==> src/rtl/video_timing_gen_if.sv <==
// video_timing_gen_if: bundles the run control, the early fetch-stage coordinates
// and the delayed VGA-style timing outputs of video_timing_gen.
// With VIDEO_TIMING_VBLANK_IRQ_EN defined the bundle also carries vblank_irq and irq_ack.
interface video_timing_gen_if;
  logic       run;
  logic [9:0] fetch_x;
  logic [9:0] fetch_y;
  logic       fetch_active;
  logic       line_start;
  logic       frame_start;
  logic       vga_hsync;
  logic       vga_vsync;
  logic       vga_blank;
`ifdef VIDEO_TIMING_VBLANK_IRQ_EN
  logic       irq_ack;
  logic       vblank_irq;

  modport master (
    input  run, irq_ack,
    output fetch_x, fetch_y, fetch_active, line_start, frame_start,
    output vga_hsync, vga_vsync, vga_blank, vblank_irq
  );

  modport slave (
    output run, irq_ack,
    input  fetch_x, fetch_y, fetch_active, line_start, frame_start,
    input  vga_hsync, vga_vsync, vga_blank, vblank_irq
  );
`else
  modport master (
    input  run,
    output fetch_x, fetch_y, fetch_active, line_start, frame_start,
    output vga_hsync, vga_vsync, vga_blank
  );

  modport slave (
    output run,
    input  fetch_x, fetch_y, fetch_active, line_start, frame_start,
    input  vga_hsync, vga_vsync, vga_blank
  );
`endif
endinterface

==> src/rtl/video_timing_gen.sv <==
// video_timing_gen: raster timing generator for the pixel clock domain.
// The h/v counters hold the coordinate presented on the next edge. The early stage
// (fetch_x/y, fetch_active, line/frame_start) shows it one edge later, and
// {hsync, vsync, blank} for the same coordinate reach the vga_* pins FETCH_LATENCY
// edges after that, lining up with a fixed-latency pixel fetch.
// Optional feature macro: VIDEO_TIMING_VBLANK_IRQ_EN adds a sticky vblank_irq with irq_ack.
//
// state | meaning
// IDLE  | raster stopped: counters at 0, early pulses 0, delay line holds the idle value
// RUN   | counters advance every pixel clock, outputs follow the raster
module video_timing_gen #(
  parameter int H_ACTIVE         = 640,
  parameter int H_FP             = 16,
  parameter int H_SYNC           = 96,
  parameter int H_BP             = 48,
  parameter int V_ACTIVE         = 480,
  parameter int V_FP             = 10,
  parameter int V_SYNC           = 2,
  parameter int V_BP             = 33,
  parameter bit SYNC_ACTIVE_HIGH = 1'b0,
  parameter int FETCH_LATENCY    = 2
) (
  input logic                clk_pixel,
  input logic                reset,
  video_timing_gen_if.master bus
);

  localparam int H_TOTAL = H_ACTIVE + H_FP + H_SYNC + H_BP;
  localparam int V_TOTAL = V_ACTIVE + V_FP + V_SYNC + V_BP;

  localparam logic [9:0] H_LAST = 10'(H_TOTAL - 1);
  localparam logic [9:0] V_LAST = 10'(V_TOTAL - 1);
  localparam logic [9:0] H_ACT  = 10'(H_ACTIVE);
  localparam logic [9:0] V_ACT  = 10'(V_ACTIVE);
  localparam logic [9:0] HS_BEG = 10'(H_ACTIVE + H_FP);
  localparam logic [9:0] HS_END = 10'(H_ACTIVE + H_FP + H_SYNC);
  localparam logic [9:0] VS_BEG = 10'(V_ACTIVE + V_FP);
  localparam logic [9:0] VS_END = 10'(V_ACTIVE + V_FP + V_SYNC);

  // {hsync, vsync, blank} before polarity: syncs inactive, blanked
  localparam logic [2:0] SIG_IDLE = 3'b001;

  typedef enum logic {
    IDLE = 1'b0,
    RUN  = 1'b1
  } state_t;

  state_t     state;
  logic [9:0] h;
  logic [9:0] v;
  logic [9:0] h_next;
  logic [9:0] v_next;
  logic       h_act;
  logic       v_act;
  logic       h_sync;
  logic       v_sync;

  logic [9:0] fetch_x_q;
  logic [9:0] fetch_y_q;
  logic       fetch_active_q;
  logic       line_start_q;
  logic       frame_start_q;
  logic [2:0] sig_e;
  logic [2:0] dly [FETCH_LATENCY];

  // region decode and wrap logic for the coordinate about to be presented
  always_comb begin
    h_act  = (h < H_ACT);
    v_act  = (v < V_ACT);
    h_sync = (h >= HS_BEG) && (h < HS_END);
    v_sync = (v >= VS_BEG) && (v < VS_END);
    h_next = h + 10'd1;
    v_next = v;
    if (h == H_LAST) begin
      h_next = '0;
      v_next = (v == V_LAST) ? '0 : v + 10'd1;
    end
  end

  // run/idle state machine with registered early outputs and the sync/blank delay line;
  // dropping run clears the counters and flushes the whole delay line on one edge
  always_ff @(posedge clk_pixel) begin
    if (reset) begin
      state <= IDLE;
    end else begin
      case (state)
        IDLE: if (bus.run) state <= RUN;
        RUN:  if (!bus.run) state <= IDLE;
      endcase
    end

    if (reset || !bus.run) begin
      h              <= '0;
      v              <= '0;
      fetch_x_q      <= '0;
      fetch_y_q      <= '0;
      fetch_active_q <= 1'b0;
      line_start_q   <= 1'b0;
      frame_start_q  <= 1'b0;
      sig_e          <= SIG_IDLE;
      for (int i = 0; i < FETCH_LATENCY; i++) begin
        dly[i] <= SIG_IDLE;
      end
    end else begin
      h              <= h_next;
      v              <= v_next;
      fetch_x_q      <= h;
      fetch_y_q      <= v;
      fetch_active_q <= h_act && v_act;
      line_start_q   <= (h == '0);
      frame_start_q  <= (h == '0) && (v == '0);
      sig_e          <= {h_sync, v_sync, ~(h_act && v_act)};
      dly[0]         <= sig_e;
      for (int i = 1; i < FETCH_LATENCY; i++) begin
        dly[i] <= dly[i-1];
      end
    end
  end

  assign bus.fetch_x      = fetch_x_q;
  assign bus.fetch_y      = fetch_y_q;
  assign bus.fetch_active = fetch_active_q;
  assign bus.line_start   = line_start_q;
  assign bus.frame_start  = frame_start_q;
  assign bus.vga_hsync    = SYNC_ACTIVE_HIGH ? dly[FETCH_LATENCY-1][2] : ~dly[FETCH_LATENCY-1][2];
  assign bus.vga_vsync    = SYNC_ACTIVE_HIGH ? dly[FETCH_LATENCY-1][1] : ~dly[FETCH_LATENCY-1][1];
  assign bus.vga_blank    = dly[FETCH_LATENCY-1][0];

`ifdef VIDEO_TIMING_VBLANK_IRQ_EN
  logic irq_q;

  // sticky flag set as line V_ACTIVE starts at the early stage; a coincident ack loses to the set
  always_ff @(posedge clk_pixel) begin
    if (reset || !bus.run) begin
      irq_q <= 1'b0;
    end else if ((h == '0) && (v == V_ACT)) begin
      irq_q <= 1'b1;
    end else if (bus.irq_ack) begin
      irq_q <= 1'b0;
    end
  end

  assign bus.vblank_irq = irq_q;
`endif

endmodule
==> src/flat_wrapper.sv <==
// flat-port wrapper written by rule: the top's interface ports become plain ports
module video_timing_gen_flat 
#(
  parameter int H_ACTIVE         = 640,
  parameter int H_FP             = 16,
  parameter int H_SYNC           = 96,
  parameter int H_BP             = 48,
  parameter int V_ACTIVE         = 480,
  parameter int V_FP             = 10,
  parameter int V_SYNC           = 2,
  parameter int V_BP             = 33,
  parameter bit SYNC_ACTIVE_HIGH = 1'b0,
  parameter int FETCH_LATENCY    = 2
)
  (clk_pixel, reset, bus_run, bus_fetch_x, bus_fetch_y, bus_fetch_active, bus_line_start, bus_frame_start, bus_vga_hsync, bus_vga_vsync, bus_vga_blank);
  video_timing_gen_if bus_i ();
  input logic clk_pixel;
  input logic reset;
  input wire logic [$bits(bus_i.run)-1:0] bus_run;
  output wire logic [$bits(bus_i.fetch_x)-1:0] bus_fetch_x;
  output wire logic [$bits(bus_i.fetch_y)-1:0] bus_fetch_y;
  output wire logic [$bits(bus_i.fetch_active)-1:0] bus_fetch_active;
  output wire logic [$bits(bus_i.line_start)-1:0] bus_line_start;
  output wire logic [$bits(bus_i.frame_start)-1:0] bus_frame_start;
  output wire logic [$bits(bus_i.vga_hsync)-1:0] bus_vga_hsync;
  output wire logic [$bits(bus_i.vga_vsync)-1:0] bus_vga_vsync;
  output wire logic [$bits(bus_i.vga_blank)-1:0] bus_vga_blank;
  assign bus_i.run = bus_run;
  assign bus_fetch_x = bus_i.fetch_x;
  assign bus_fetch_y = bus_i.fetch_y;
  assign bus_fetch_active = bus_i.fetch_active;
  assign bus_line_start = bus_i.line_start;
  assign bus_frame_start = bus_i.frame_start;
  assign bus_vga_hsync = bus_i.vga_hsync;
  assign bus_vga_vsync = bus_i.vga_vsync;
  assign bus_vga_blank = bus_i.vga_blank;
  video_timing_gen #(.H_ACTIVE(H_ACTIVE), .H_FP(H_FP), .H_SYNC(H_SYNC), .H_BP(H_BP), .V_ACTIVE(V_ACTIVE), .V_FP(V_FP), .V_SYNC(V_SYNC), .V_BP(V_BP), .SYNC_ACTIVE_HIGH(SYNC_ACTIVE_HIGH), .FETCH_LATENCY(FETCH_LATENCY)) u_core (.clk_pixel(clk_pixel), .reset(reset), .bus(bus_i));
endmodule
==> config.mk <==
export PLATFORM = asap7
export DESIGN_NAME = video_timing_gen_flat
export DESIGN_NICKNAME = d
export VERILOG_FILES = /design/src/rtl/video_timing_gen_if.sv /design/src/rtl/video_timing_gen.sv /design/src/flat_wrapper.sv
export SDC_FILE = /design/constraint.sdc
export NUM_CORES = 1
export LEC_CHECK = 0
export BUFFER_PORTS_ARGS = -buffer_cell BUFx4_ASAP7_75t_R
export CAP_MARGIN = 20
export CORE_MARGIN = 1
export CORE_UTILIZATION = 40
export CORNER = WC
export DETAILED_ROUTE_END_ITERATION = 10
export PLACE_DENSITY_LB_ADDON = 0.25
export SLEW_MARGIN = 20
export SYNTH_ARGS = -nofsm -noshare
export SYNTH_HDL_FRONTEND = slang
export SYNTH_SLANG_ARGS = --single-unit
==> constraint.sdc <==
# times in ps, capacitances in fF
create_clock -name clk_pixel -period 700 [get_ports clk_pixel]
set_input_delay 140 -clock clk_pixel [delete_from_list [all_inputs] [get_ports clk_pixel]]
set_output_delay 140 -clock clk_pixel [all_outputs]
set_load 1 [all_outputs]
==> asap7_excerpts/config.mk <==
# Some lines of asap7/config.mk
# A value set with ?= is a default, which the design's own settings replace.
export DONT_USE_CELLS          = *x1p*_ASAP7* *xp*_ASAP7*
export DONT_USE_CELLS          += SDF* ICG*
export PLACE_DENSITY ?= 0.60
export MIN_ROUTING_LAYER       ?= M2
export MIN_CLK_ROUTING_LAYER   ?= M4
export MAX_ROUTING_LAYER       ?= M7
==> asap7_excerpts/tech.lef <==
# Some lines of asap7/lef/asap7_tech_1x_201209.lef
LAYER M1
  TYPE ROUTING ;
  DIRECTION VERTICAL ;
  PITCH 0.036 ;
  WIDTH 0.018 ;
END M1
LAYER M2
  TYPE ROUTING ;
  DIRECTION HORIZONTAL ;
  WIDTH 0.018 ;
  PITCH 0.045 0.036 ;
END M2
LAYER M3
  TYPE ROUTING ;
  DIRECTION VERTICAL ;
  PITCH 0.036 ;
  WIDTH 0.018 ;
END M3
LAYER M4
  TYPE ROUTING ;
  DIRECTION HORIZONTAL ;
  PITCH 0.048 ;
  WIDTH 0.024 ;
END M4
LAYER M5
  TYPE ROUTING ;
  DIRECTION VERTICAL ;
  PITCH 0.048 ;
  WIDTH 0.024 ;
END M5
LAYER M6
  TYPE ROUTING ;
  DIRECTION HORIZONTAL ;
  PITCH 0.064 ;
  WIDTH 0.032 ;
END M6
LAYER M7
  TYPE ROUTING ;
  DIRECTION VERTICAL ;
  PITCH 0.064 ;
  WIDTH 0.032 ;
  TYPE ROUTING ;
  DIRECTION VERTICAL ;
END M7
# Some lines of asap7/lef/asap7sc7p5t_28_R_1x_220121a.lef
SITE asap7sc7p5t
  CLASS CORE ;
  SIZE 0.054 BY 0.270 ;
END asap7sc7p5t
==> asap7_excerpts/setRC.tcl <==
# Some lines of asap7/setRC.tcl
# kohm/um and fF/um, for estimates until the routed wires are extracted.
set_layer_rc -layer M2 -resistance 4.62311E-02 -capacitance 1.84542E-01
set_layer_rc -layer M3 -resistance 3.63251E-02 -capacitance 1.53955E-01
set_layer_rc -layer M4 -resistance 2.03083E-02 -capacitance 1.89434E-01
set_layer_rc -layer M5 -resistance 1.93005E-02 -capacitance 1.71593E-01
set_layer_rc -layer M6 -resistance 1.18619E-02 -capacitance 1.76146E-01
set_layer_rc -layer M7 -resistance 1.25311E-02 -capacitance 1.47030E-01
set_wire_rc -signal -resistance 3.23151E-02 -capacitance 1.73323E-01
set_wire_rc -clock -resistance 5.13971E-02 -capacitance 1.44549E-01
==> asap7_excerpts/cells.lib <==
/* An excerpt, not the whole library; the values are those that the flow read. It holds, for a
   selection of cell families, the type with the most instances after synthesis (run 1). Some cells
   of the worst setup path after synthesis (run 1) are included. Delay tables are given for some
   arcs of that path. The other tables are samples, cut to their first index points. Units and
   nominal conditions, the same in each file, are given once. Everything else is left out. */
/* asap7/lib/NLDM/asap7sc7p5t_INVBUF_RVT_SS_nldm_220122.lib.gz */
library (asap7sc7p5t_INVBUF_RVT_SS_nldm_211120) {
  delay_model : table_lookup;
  capacitive_load_unit (1,ff);
  leakage_power_unit : "1pW";
  time_unit : "1ps";
  voltage_unit : "1V";
  nom_temperature : 100;
  nom_voltage : 0.63;
  operating_conditions (PVT_0P63V_100C) {
    process : 1;
    temperature : 100;
    voltage : 0.63;
  }
  cell (INVx1_ASAP7_75t_R) {
    area : 0.04374;
    leakage_power () {
      value : 707.158;
    }
    pin (Y) {
      direction : output;
      function : "!A";
    }
    pin (A) {
      direction : input;
      capacitance : 0.578766;
      rise_capacitance : 0.578766;
      fall_capacitance : 0.578112;
    }
  }
}
/* asap7/lib/NLDM/asap7sc7p5t_OA_RVT_SS_nldm_211120.lib.gz */
library (asap7sc7p5t_OA_RVT_SS_nldm_211120) {
  lu_table_template (delay_template_7x7_x1) {
    variable_1 : input_net_transition;
    variable_2 : total_output_net_capacitance;
  }
  cell (OAI21x1_ASAP7_75t_R) {
    area : 0.11664;
    pin (Y) {
      direction : output;
      function : "(!A1 * !A2) + (!B)";
      timing () {
        related_pin : "A2";
        timing_sense : negative_unate;
        timing_type : combinational;
        cell_rise (delay_template_7x7_x1) {
          index_1 ("5, 10, 20, 40, 80, 160, 320");
          index_2 ("0.72, 1.44, 2.88, 5.76, 11.52, 23.04, 46.08");
          values ( \
            "15.0176, 19.6374, 28.8024, 47.0691, 83.5024, 156.346, 302.021", \
            "16.3733, 20.9956, 30.1969, 48.4706, 84.9119, 157.78, 303.42", \
            "18.913, 23.5581, 32.7193, 51.0865, 87.5827, 160.341, 305.983", \
            "23.016, 28.2691, 37.8724, 56.1437, 92.663, 165.4, 311.097", \
            "28.5238, 35.1494, 46.5346, 66.335, 102.907, 175.657, 321.127", \
            "35.9965, 44.2445, 58.6975, 82.664, 122.738, 195.824, 341.827", \
            "45.8572, 56.72, 75.1071, 105.351, 154.094, 237.068, 381.341" \
          );
        }
      }
    }
    pin (A1) {
      direction : input;
      capacitance : 1.02824;
      rise_capacitance : 1.02824;
      fall_capacitance : 1.01848;
    }
    pin (A2) {
      direction : input;
      capacitance : 0.874367;
      rise_capacitance : 0.874367;
      fall_capacitance : 0.872499;
    }
    pin (B) {
      direction : input;
      capacitance : 1.16756;
      rise_capacitance : 1.16664;
      fall_capacitance : 1.16756;
    }
  }
}
/* asap7/lib/NLDM/asap7sc7p5t_SEQ_RVT_SS_nldm_220123.lib */
library (asap7sc7p5t_SEQ_RVT_SS_nldm_220123) {
  power_lut_template (passive_power_template_7x1) {
    variable_1 : input_transition_time;
  }
  cell (DFFHQNx1_ASAP7_75t_R) {
    area : 0.2916;
    leakage_power () {
      value : 3148.24;
    }
    pin (QN) {
      direction : output;
      function : "IQN";
    }
    pin (CLK) {
      direction : input;
      capacitance : 0.446638;
      rise_capacitance : 0.446567;
      fall_capacitance : 0.446638;
      internal_power () {
        when : "(!D * !QN)";
        fall_power (passive_power_template_7x1) {
          index_1 ("5, 10, 20");
          values ( \
            "0.451302, 0.449199, 0.445102" \
          );
        }
      }
    }
    pin (D) {
      direction : input;
      capacitance : 0.524726;
      rise_capacitance : 0.524726;
      fall_capacitance : 0.518657;
    }
    ff (IQN,IQNN) {
      clocked_on : "CLK";
      next_state : "!D";
    }
  }
}
/* asap7/lib/NLDM/asap7sc7p5t_SIMPLE_RVT_SS_nldm_211120.lib.gz */
library (asap7sc7p5t_SIMPLE_RVT_SS_nldm_211120) {
  lu_table_template (delay_template_7x7_x1) {
    variable_1 : input_net_transition;
    variable_2 : total_output_net_capacitance;
  }
  power_lut_template (power_template_7x7_x1) {
    variable_1 : input_transition_time;
    variable_2 : total_output_net_capacitance;
  }
  cell (NOR2x1_ASAP7_75t_R) {
    area : 0.08748;
    leakage_power () {
      value : 1352.53;
    }
    pin (Y) {
      direction : output;
      function : "(!A * !B)";
      internal_power () {
        related_pin : "B";
        rise_power (power_template_7x7_x1) {
          index_1 ("5, 10");
          index_2 ("0.72, 1.44, 2.88");
          values ( \
            "0.179063, 0.181669, 0.1831", \
            "0.174262, 0.177388, 0.180003" \
          );
        }
      }
    }
    pin (A) {
      direction : input;
      capacitance : 0.940205;
      rise_capacitance : 0.913092;
      fall_capacitance : 0.940205;
    }
    pin (B) {
      direction : input;
      capacitance : 0.955654;
      rise_capacitance : 0.955654;
      fall_capacitance : 0.953931;
    }
  }
  cell (OR5x1_ASAP7_75t_R) {
    area : 0.11664;
    pin (Y) {
      direction : output;
      function : "(A) + (B) + (C) + (D) + (E)";
      timing () {
        related_pin : "C";
        timing_sense : positive_unate;
        timing_type : combinational;
        cell_fall (delay_template_7x7_x1) {
          index_1 ("5, 10, 20, 40, 80, 160, 320");
          index_2 ("0.72, 1.44, 2.88, 5.76, 11.52, 23.04, 46.08");
          values ( \
            "67.2311, 74.3255, 85.5181, 103.583, 134.48, 191.606, 303.324", \
            "68.2751, 75.3588, 86.5638, 104.606, 135.54, 192.641, 304.344", \
            "70.1291, 77.1945, 88.3659, 106.487, 137.389, 194.478, 306.2", \
            "73.5133, 80.5999, 91.7795, 109.844, 140.758, 197.896, 309.604", \
            "80.0134, 87.1486, 98.3086, 116.329, 147.309, 204.452, 316.158", \
            "89.2119, 96.6654, 108.36, 126.848, 158.507, 215.865, 327.598", \
            "103.04, 110.902, 123.088, 142.452, 174.522, 232.659, 344.902" \
          );
        }
      }
    }
    pin (A) {
      direction : input;
      capacitance : 0.483058;
      rise_capacitance : 0.483058;
      fall_capacitance : 0.480976;
    }
    pin (B) {
      direction : input;
      capacitance : 0.434739;
      rise_capacitance : 0.428503;
      fall_capacitance : 0.434739;
    }
    pin (C) {
      direction : input;
      capacitance : 0.433194;
      rise_capacitance : 0.425076;
      fall_capacitance : 0.433194;
    }
    pin (D) {
      direction : input;
      capacitance : 0.434474;
      rise_capacitance : 0.424912;
      fall_capacitance : 0.434474;
    }
    pin (E) {
      direction : input;
      capacitance : 0.47167;
      rise_capacitance : 0.461119;
      fall_capacitance : 0.47167;
    }
  }
}
After elaboration in Yosys (flattened, before gate mapping)
Memory sizes are Yosys's and may differ from the RTL's.
Cells that the tools add are included.
- input port bits: 3
- memories: 1
- output and inout bits: 26
- memory bits (writable): 6
- memory bits (read-only): 0
- logic and storage cells: 39
- register bits: 46
- latch bits: 0
- memory list (name ; depth ; width ; read ports ; clocked after memory_dff ; wr ports ; RTL line ; source):
    u_core.dly ; 2 ; 3 ; 2 ; 0 ; 2 ; video_timing_gen.sv:64 ; logic [2:0] dly [FETCH_LATENCY];
- magnitude comparators: 6
- equal/unequal tests: 2
- reductions and logical operators: 9
- add/sub/neg operators: 2
- $mul: 0
- mux-type cells: 6
- bitwise gates (word level): 5
- div/mod/pow operators: 0
- shift operators: 0
- operator list (operator ; number):
    adder 10 x 1 -> 10 bit, second input constant ; 2
    equality test 10 bit, second input constant ; 2
    zero test 10 bit ; 2
    < comparator 10 bit, second input constant ; 2
    < comparator 10 x 9 -> 1 bit, second input constant ; 2
    greater-or-equal comparator 10 bit, second input constant ; 1
    greater-or-equal comparator 10 x 9 -> 1 bit, second input constant ; 1
    two-way mux 10 bit ; 1
    two-way mux 3 bit ; 2
    logical AND 1 bit ; 4
    two-way mux 1 bit ; 3
    inverter 1 bit ; 3
    bitwise OR 1 bit ; 2
    OR reduction 2 bit ; 1
    zero test 1 bit ; 1
    logical OR 1 bit ; 1

Longest topological paths before layout
Gate-level depths: netlist (run 1).
- word-level depth: 5
- gate-level depth with buffers: 6
- mapped depth without buffers: 4

Worst setup path after synthesis (run 1)
Ideal clock, no wire load.
- path kind: register to register
- start point: register u_core.h[4]
- end point: register u_core.v[4]
- required time: 670.9 ps
- clock period less this slack: 403.5 ps
- stages on the path, launching flop included: 6
- arrival: 374.4 ps
- setup slack: 296.5 ps
- cells stage by stage: DFFHQNx1 > OR5x1 > BUFx6f > OR5x1 > OAI21x1 > AND3x2
- cells in the longest elaborated chain, start to end: 1
- ends and longest elaborated chain (element ; RTL line ; source):
    start, declared ; video_timing_gen.sv:49 ; logic [9:0] h;
    start signal, assigned ; video_timing_gen.sv:105 ; h <= h_next;
    equality test 10 bit ; video_timing_gen.sv:74 ; if (h == H_LAST) begin
    end signal, assigned ; video_timing_gen.sv:106 ; v <= v_next;
    end, declared ; video_timing_gen.sv:50 ; logic [9:0] v;
No other way between the ends.
A chain may end at the register's enable or synchronous reset.

Worst setup path after layout (run 1)
- start point: register u_core.h[4]
- end point: register u_core.v[6]
Same word-level chain as after synthesis.

The excerpt's cells in the synthesized netlist (run 1)
- instances and area (cell ; number ; area (um^2)):
    DFFHQNx1 ; 52 ; 15.163
    INVx1 ; 32 ; 1.400
    NOR2x1 ; 22 ; 1.925
    OAI21x1 ; 6 ; 0.700
    OR5x1 ; 3 ; 0.350
    other types (25) ; 92 ; 9.375
    total ; 207 ; 28.912

Worst setup path after synthesis (run 1), arc by arc
Ideal clock, no wire load.
- path kind: register to register
- clock arrival at the launching flip-flop: 0.0 ps
- arcs (cell ; arc ; edge in and out ; slew at the input (ps) ; load capacitance (fF) ; cell delay (ps)):
    DFFHQNx1 ; CLK to QN ; rise to fall ; 0.0 ; 3.90 ; 95.2
    OR5x1 ; E to Y ; fall to fall ; 64.4 ; 2.02 ; 91.5
    BUFx6f ; A to Y ; fall to fall ; 40.5 ; 6.62 ; 40.1
    OR5x1 ; C to Y ; fall to fall ; 19.0 ; 2.30 ; 83.7
    OAI21x1 ; A2 to Y ; fall to rise ; 43.3 ; 0.54 ; 22.1
    AND3x2 ; C to Y ; rise to rise ; 25.9 ; 0.52 ; 41.7
- arrival: 374.4 ps
- required time: 670.9 ps
- setup slack: 296.5 ps

==> results of run 1 <==
## worst paths after layout
kind / start / end / slack (ps) / cells after the start
max: u_core.h[4] / u_core.v[6] / 239 / 4
min: u_core.sig_e[0] / u_core.dly[0][0] / 60 / 1
max reg2reg: u_core.h[4] / u_core.v[6] / 239 / 4
min reg2reg: u_core.sig_e[0] / u_core.dly[0][0] / 60 / 1
## flip-flops by register name, summed over array words and instances (netlist names)
signal / flops
u_core.sig_e: 3
u_core.bus.fetch_active: 1
u_core.bus.fetch_y: 10
u_core.dly: 6
u_core.bus.line_start: 1
u_core.v: 10
u_core.bus.frame_start: 1
u_core.h: 10
u_core.bus.fetch_x: 10
## layout make-up
cell class / instances / area, sq um
clock buffers: 7 / 0.6415
clock inverters: 1 / 0.07290
well taps: 62 / 1.808
inverters: 32 / 1.400
repair buffers: 29 / 2.931
flip-flops and latches: 52 / 15.16
fillers: 351 / 37.28
multi-input cells: 111 / 11.21
## cell families after synthesis
group,Yosys count
simple gates,94
flops,52
buf+inv,44
compound gates,11
xor+xnor,6
## worst max-delay path, stage by stage, from the launching register on
cell and delay [ps]:
DFFHQNx1 121, OR5x1 134, OR5x2 102, XOR2x2 55
AND2x2 28
## per-stage QoR
| step | hold WS [ps] | util [%] | std cells | worst slack (ps) |
|---|---|---|---|---|
| detailed placement | 68.54 | 46.11 | 286 | 246.9 |
| global placement | 69.08 | 46.11 | 286 | 247.8 |
| floorplan | 67.36 | - | 207 | 296.5 |
| finish | 60.25 | 47.13 | 294 | 238.5 |
| global route | 61.50 | 47.13 | 294 | 224.7 |
| CTS | 61.58 | 47.13 | 294 | 236.7 |
## placed cells by master, fill, tap and decap left out, drive strengths merged, types with 2 or more instances in the layout
| master | netlist | routed |
|---|---|---|
| XOR2 | 3 | 3 |
| OR4 | 4 | 4 |
| NAND2 | 9 | 9 |
| AND2 | 6 | 6 |
| OR3 | 8 | 8 |
| BUF | 12 | 36 |
| OAI21 | 6 | 6 |
| AND5 | 2 | 2 |
| AND4 | 7 | 7 |
| XNOR2 | 3 | 3 |
| INV | 32 | 33 |
| NOR2 | 22 | 22 |
| DFFHQN | 52 | 52 |
| NOR3 | 2 | 2 |
| OR5 | 5 | 5 |
| OR2 | 5 | 5 |
| AO21 | 2 | 2 |
| AND3 | 23 | 23 |
## power groups by stage
stage	combinational, mW	clock, mW	sequential (mW)
6_report	0.00370	0.0322	0.0698
2_1_floorplan	0.00305	0	0.0726
4_1_cts	0.00376	0.0332	0.0698
3_3_place_gp	0.00372	0	0.0727
3_5_place_dp	0.00374	0	0.0727
5_1_grt	0.00390	0.0348	0.0699
## routing by layer
metal	global-route usage (%)	share of wire [%]
M7	0	0
M6	0	0
M5	1.874	3.4
M4	2.057	7.3
M3	8.113	44
M2	11.37	45
## cells in the mapped netlist (all sizes together)
library cell	number	area share [%]
NAND3	1	0.55
NOR2	22	6.7
NOR3	2	1.1
NAND2	9	2.7
OR4	4	1.6
AOI21	1	0.40
AND4	7	2.5
OR5	5	2.1
OAI21	6	2.4
AND5	2	0.81
INV	32	4.8
XOR2	3	1.7
OA21	1	0.35
BUF	12	3.9
AND3	23	7.2
AOI211	1	0.61
OR2	5	1.5
AO21	2	0.61
OR3	8	2.5
AND2	6	1.8
XNOR2	3	1.7
DFFHQN	52	52
==> impl_metrics.toml, run 1 <==
[outcome]
outcome = "completed"

[floorplan]
ios = 29
start_util_pct = 41.00
die_h_um = 10.50
die_area_sq_um = 110.3
core-area_sq_um = 70.51
die_x_um = 10.50
num_rows = 31

[grt]
grt_pass1_vias = 1468
track_usage_pct = 4.746
grt_max_degree = 21
grt_pass1_wl_um = 673
grt_overflow = 0

[synth]
syn_area_sq_um = 28.91
syn_avg_cell_area_sq_um = 0.1397
synth_comb_area_leader = "simple AND/OR/NAND/NOR gates"
synth-compound-area-share_pct = 4.387
syn_nets = 210
ys_ff_latch = 52
yosysUniqueCellTypes = 30
synth-simple-area-share_pct = 31.06
synthCells = 207
ys_seq_area_share_pct = 52.45
yosys_warnings = 1
synth_adder_area_share_pct = 0
synth-xor-area-share_pct = 3.328

[route]
wl_m3_um = 183
firstDrtPassIters = 2
routed_wl_um = 412
vias_per_cell = 5.612
drt_iter0_drc = 44
drc_errors = 0
ant_nets = 0
wl_per_cell_um = 1.401
wl_m2_um = 184
routed-wl-m4_um = 30
vias = 1650

[hold_path]
hold_path_class = "flip-flop to flip-flop"

[clock_tree]
cts_resized = 0
cts_tree = "done"
clk_pin_slew_ps = 69
ctsHoldBuffers = 0
cts_buffer_depth = 2
cts_sinks = 52
cts_max_level = 2
cts_root_buf = "BUFx2"
cts_buffers = 5
cts_setup_buffers = 0
clkLatencyLatePin_ps = 84

[timing]
max_freq_mhz = 2167
slew_viol_final = 0
hold_viol_final = 0
rsz0062_at_grt = "false"
setup_viol = 0
max_slew_margin_pct = 32.73
fin_skew_ps = 9.988
layout_min_cycle_time_ps = 461.5
timing.final.crit_share_pct = 65.93
worstMarginPinSlew_ps = 215.3
setup_tns_ps = 0

[power_and_ir_drop]
pwr-share-clk_pct = 30.4
pwr-share-comb_pct = 3.5
total_power_mw = 0.1057
power.density_nw_per_um2 = 3180
seq_power_share_pct = 66.1
switching_power_mw = 0.02239
swShare_pct = 21.19
power.internal_mw = 0.08282
p_leak_nw = 447.8
peakVddDrop_mv = 0.8463

[finish]
postLayoutCellArea_sq_um = 33.23
num_antenna_cells = 0
final_nets = 234
drive_gt1_share_pct = 28.88
area_delta_synth_final_pct = 14.93

[job]
cap_viol_max_count = 0

[place]
port_buffers = 28
placed_area_sq_um = 32.51
dpl.hpwl_um = 298.8
place.gp.congestion = 0.5289

[critical_path]
endpoint_kind = "flip-flop"
path_max_fanout = 12
worstPathArrival_ps = 524
path_class = "flip-flop to flip-flop"
start_kind = "flip-flop"
crit_required_ps = 763
No activity file was read; power rests on OpenSTA's default activity.
==> inputs of run 2 (changes only) <==
==> constraint.sdc (replaced) <==
# times in ps, capacitances in fF
create_clock -name clk_pixel -period 420 [get_ports clk_pixel]
set_input_delay 84 -clock clk_pixel [delete_from_list [all_inputs] [get_ports clk_pixel]]
set_output_delay 84 -clock clk_pixel [all_outputs]
set_load 1 [all_outputs]
==> impl_metrics.toml, run 2 (synthesis gave the netlist of run 1 again) <==
[outcome]
outcome = "completed"

[power_and_ir_drop]
p_leak_nw = 481.7
seq_power_share_pct = 59.9
power.internal_mw = 0.1545
switching_power_mw = 0.03857
swShare_pct = 19.93
peakVddDrop_mv = 1.971
pwr-share-clk_pct = 36.6
power.density_nw_per_um2 = 5564
pwr-share-comb_pct = 3.5

[timing]
setup_tns_ps = 0
slew_viol_final = 0
max_slew_margin_pct = 67.48
rsz0062_at_grt = "false"
timing.final.crit_share_pct = 97.25
layout_min_cycle_time_ps = 408.5
setup_viol = 0
fin_skew_ps = 10.10
max_freq_mhz = 2448
worstMarginPinSlew_ps = 104.1
hold_viol_final = 0

[clock_tree]
cts_tree = "done"
ctsHoldBuffers = 0
cts_buffer_depth = 2
cts_root_buf = "BUFx2"
cts_buffers = 5
cts_sinks = 52
clkLatencyLatePin_ps = 86
cts_max_level = 2
clk_pin_slew_ps = 68

[route]
firstDrtPassIters = 2
drt_iter0_drc = 74
drc_errors = 0
wl_per_cell_um = 1.361
vias = 1690
ant_nets = 0
vias_per_cell = 5.452
routed_wl_um = 422

[place]
place.gp.congestion = 0.5442
port_buffers = 28
place_inst = 302
dpl.hpwl_um = 315.3

[finish]
area_delta_synth_final_pct = 20.32
num_antenna_cells = 0
stdcell_count = 310
drive_gt1_share_pct = 33.87
final_common_cell = "DFFHQNx1"
final_cell_mix = "52 x DFFHQNx1, 32 x INVx1, 28 x BUFx4"
final_nets = 251

[critical_path]
path_class = "flip-flop to flip-flop"
crit_required_ps = 484
start_kind = "flip-flop"
endpoint_kind = "flip-flop"
path_max_fanout = 8
worstPathArrival_ps = 473

[floorplan]
die_x_um = 10.50
start_util_pct = 41.00
die_area_sq_um = 110.3
core-area_sq_um = 70.51
die_h_um = 10.50
num_rows = 31
ios = 29

[hold_path]
hold_path_class = "input port to flip-flop"

[grt]
grt_pass1_vias = 1532
grt_max_degree = 16
grt_overflow = 0
grt_pass1_wl_um = 711
track_usage_pct = 4.986

[job]
cap_viol_max_count = 0
run 2: cell count changes in the layout (fill, tap and decap cells not counted):
cell    delta
BUFx2     +15
BUFx24     +1
BUFx3      +1
INVx3      -1
OR5x1      -1
OR5x2      +1
run 2: area by class of cell:
| type | count | area [sq um] |
|---|---|---|
| Sequential cell | 52 | 15.16 |
| Multi-Input combinational cell | 111 | 11.23 |
| Clock buffer | 7 | 1.006 |
| Timing Repair Buffer | 46 | 4.184 |
| Tap cell | 62 | 1.808 |
| Inverter | 32 | 1.400 |
| Fill cell | 365 | 35.72 |
run 2: power groups by stage:
| stage | clock network (mW) | registers (mW) | logic, mW |
|---|---|---|---|
| after floorplan | 0 | 0.121 | 0.00493 |
| after global placement | 0 | 0.121 | 0.00693 |
| after detailed placement | 0 | 0.121 | 0.00690 |
| after CTS | 0.0717 | 0.116 | 0.00693 |
| after global routing | 0.0751 | 0.116 | 0.00727 |
| final | 0.0708 | 0.116 | 0.00683 |
run 2: metrics by stage:
step	area [sq um]	setup WS [ps]	power (mW)	utilization (%)	hold WS [ps]
2_1_floorplan	28.91	16.53	0.1258	-	67.36
3_3_place_gp	33.69	18.66	0.1277	47.79	69.33
3_5_place_dp	33.69	16.90	0.1277	47.79	68.52
4_1_cts	34.70	4.206	0.1946	49.21	27.28
5_1_grt	34.79	1.284	0.1984	49.34	21.77
6_report	34.79	11.54	0.1936	49.34	29.82
run 2: worst paths after layout:
kind | to | cells after the start | slack, ps | startpoint
max reg2reg | u_core.h[8] | 5 | 12 | u_core.h[0]
min reg2reg | u_core.dly[0][3] | 1 | 58 | u_core.dly[0][0]
max | u_core.h[8] | 5 | 12 | u_core.h[0]
min | u_core.bus.fetch_x[7] | 2 | 30 | bus_run
run 2: metal layers:
| layer | track usage [%] | vias up | wire length (um) |
|---|---|---|---|
| M1 | - | 746 | - |
| M2 | 12.19 | 860 | 193 |
| M3 | 8.676 | 69 | 183 |
| M4 | 1.947 | 15 | 31 |
| M5 | 1.721 | 0 | 13 |
| M6 | 0 | 0 | 0 |
| M7 | 0 | - | 0 |
run 2: repair_timing:
item                                    4_1_cts  5_1_grt
endpoints found under the setup margin        0        1
gates resized for setup                       0        1
endpoints found under the hold margin         0        0
setup buffers                                 0        1
run 2: critical path, stage by stage (launching register included):
cell,delay [ps]
DFFHQNx1,94
OR5x2,110
BUFx2,52
OR4x2,76
NAND2x1,19
AND3x1,37
==> inputs of run 3 (changes only) <==
--- a/config.mk
+++ b/config.mk
@@ -8,7 +8,7 @@
 export BUFFER_PORTS_ARGS = -buffer_cell BUFx4_ASAP7_75t_R
 export CAP_MARGIN = 20
 export CORE_MARGIN = 1
-export CORE_UTILIZATION = 40
+export CORE_UTILIZATION = 46
 export CORNER = WC
 export DETAILED_ROUTE_END_ITERATION = 10
 export PLACE_DENSITY_LB_ADDON = 0.25
==> impl_metrics.toml, run 3 (synthesis gave the netlist of run 1 again) <==
[outcome]
outcome = "completed"

[finish]
seq_area_sq_um = 15.16
num_antenna_cells = 0
final_common_cell = "DFFHQNx1"
area_delta_synth_final_pct = 19.87
multi_input_area_sq_um = 11.23
final_nets = 251
fillers = 335
final_cell_mix = "52 x DFFHQNx1, 32 x INVx1, 28 x BUFx4"
drive_gt1_share_pct = 33.87

[route]
highest-signal-layer = "M5"
wl_per_cell_um = 1.376
wl_m2_um = 180
firstDrtPassIters = 3
routed-wl-m4_um = 35
vias = 1734
drt_iter0_drc = 38
ant_nets = 0
drc_errors = 0
wl_m3_um = 191
vias_per_cell = 5.667
routed_wl_um = 421

[place]
place.gp.congestion = 0.5329
port_buffers = 28
place_ws_ps = 15.19
dpl.hpwl_um = 311.6

[grt]
grt_pass1_vias = 1643
grt_overflow = 0
grt_max_degree = 16
grt_pass1_wl_um = 707
track_usage_pct = 5.590

[timing]
max_slew_margin_pct = 67.11
slew_viol_final = 0
max_freq_mhz = 2429
fin_skew_ps = 11.05
timing.final.crit_share_pct = 98.02
setup_tns_ps = 0
hold_viol_final = 0
setup_slack_ps = 8.303
worstMarginPinSlew_ps = 105.2
rsz0062_at_grt = "false"
setup_viol = 0
layout_min_cycle_time_ps = 411.7

[hold_path]
hold_path_class = "input port to flip-flop"

[floorplan]
die_area_sq_um = 98.55
start_util_pct = 46.83
die_x_um = 9.927
core-area_sq_um = 61.73
ios = 29
num_rows = 29
die_h_um = 9.927

[clock_tree]
ctsHoldBuffers = 0
cts_buffers = 5
cts_max_level = 2
clk_pin_slew_ps = 72
cts_sinks = 52
cts_buffer_depth = 2
cts_tree = "done"
clkLatencyLatePin_ps = 87
cts_root_buf = "BUFx2"

[power_and_ir_drop]
p_leak_nw = 481.0
power.density_nw_per_um2 = 5593
total_power_mw = 0.1938
peakVddDrop_mv = 1.801

[critical_path]
worstPathArrival_ps = 473
crit_required_ps = 481
path_max_fanout = 7
start_kind = "flip-flop"
path_class = "flip-flop to flip-flop"
endpoint_kind = "flip-flop"

[job]
cap_viol_max_count = 0
## run 3: cell types whose count changed in the layout (fill, tap and decap cells not counted)
| cell | delta |
|---|---|
| BUFx2 | +1 |
| BUFx3 | -1 |
## run 3: where the power goes
group	switching, mW	total, mW	internal (mW)
logic	0.00369	0.00681	0.00279
registers	0.000300	0.116	0.115
clock network	0.0349	0.0711	0.0362
total	0.0389	0.194	0.154
## run 3: worst max-delay path: stages, from the launching register on
cell and delay [ps]:
DFFHQNx1 94, OR5x2 108, BUFx2 45, OR3x2 70, OA21x2 44, AOI211x1 22
## run 3: per-layer routing
layer / vias up / GRT usage, %
M7: - / 0
M6: 0 / 0
M5: 0 / 2.028
M4: 18 / 2.481
M3: 66 / 10.32
M2: 904 / 12.62
M1: 746 / -
## run 3: layout make-up
cell class / count / share of cell area [%]
sequential: 52 / 43.75
tap: 58 / 4.880
clock buffer: 7 / 2.903
multi-input combinational: 111 / 32.39
timing repair buffer: 46 / 12.03
inverter: 32 / 4.039
## run 3: worst paths after layout
| kind | slack [ps] | end | startpoint | depth (start not counted) |
|---|---|---|---|---|
| min reg2reg | 59 | u_core.dly[0][3] | u_core.dly[0][0] | 1 |
| max reg2reg | 8 | u_core.v[9] | u_core.h[1] | 5 |
| max | 8 | u_core.v[9] | u_core.h[1] | 5 |
| min | 27 | u_core.bus.fetch_x[7] | bus_run | 2 |
## run 3: repair_timing
item,in CTS,in global routing
gates resized for setup,0,1
setup endpoints to repair,0,1
setup buffers,0,1
## run 3: stage by stage
stage	utilization [%]	hold slack (ps)	area, sq um	cells
floorplan	-	67.36	28.91	207
global placement	54.37	68.61	33.56	298
detailed placement	54.37	69.12	33.56	298
CTS	56.00	26.94	34.57	305
global route	56.14	19.26	34.66	306
finish	56.14	26.95	34.66	306
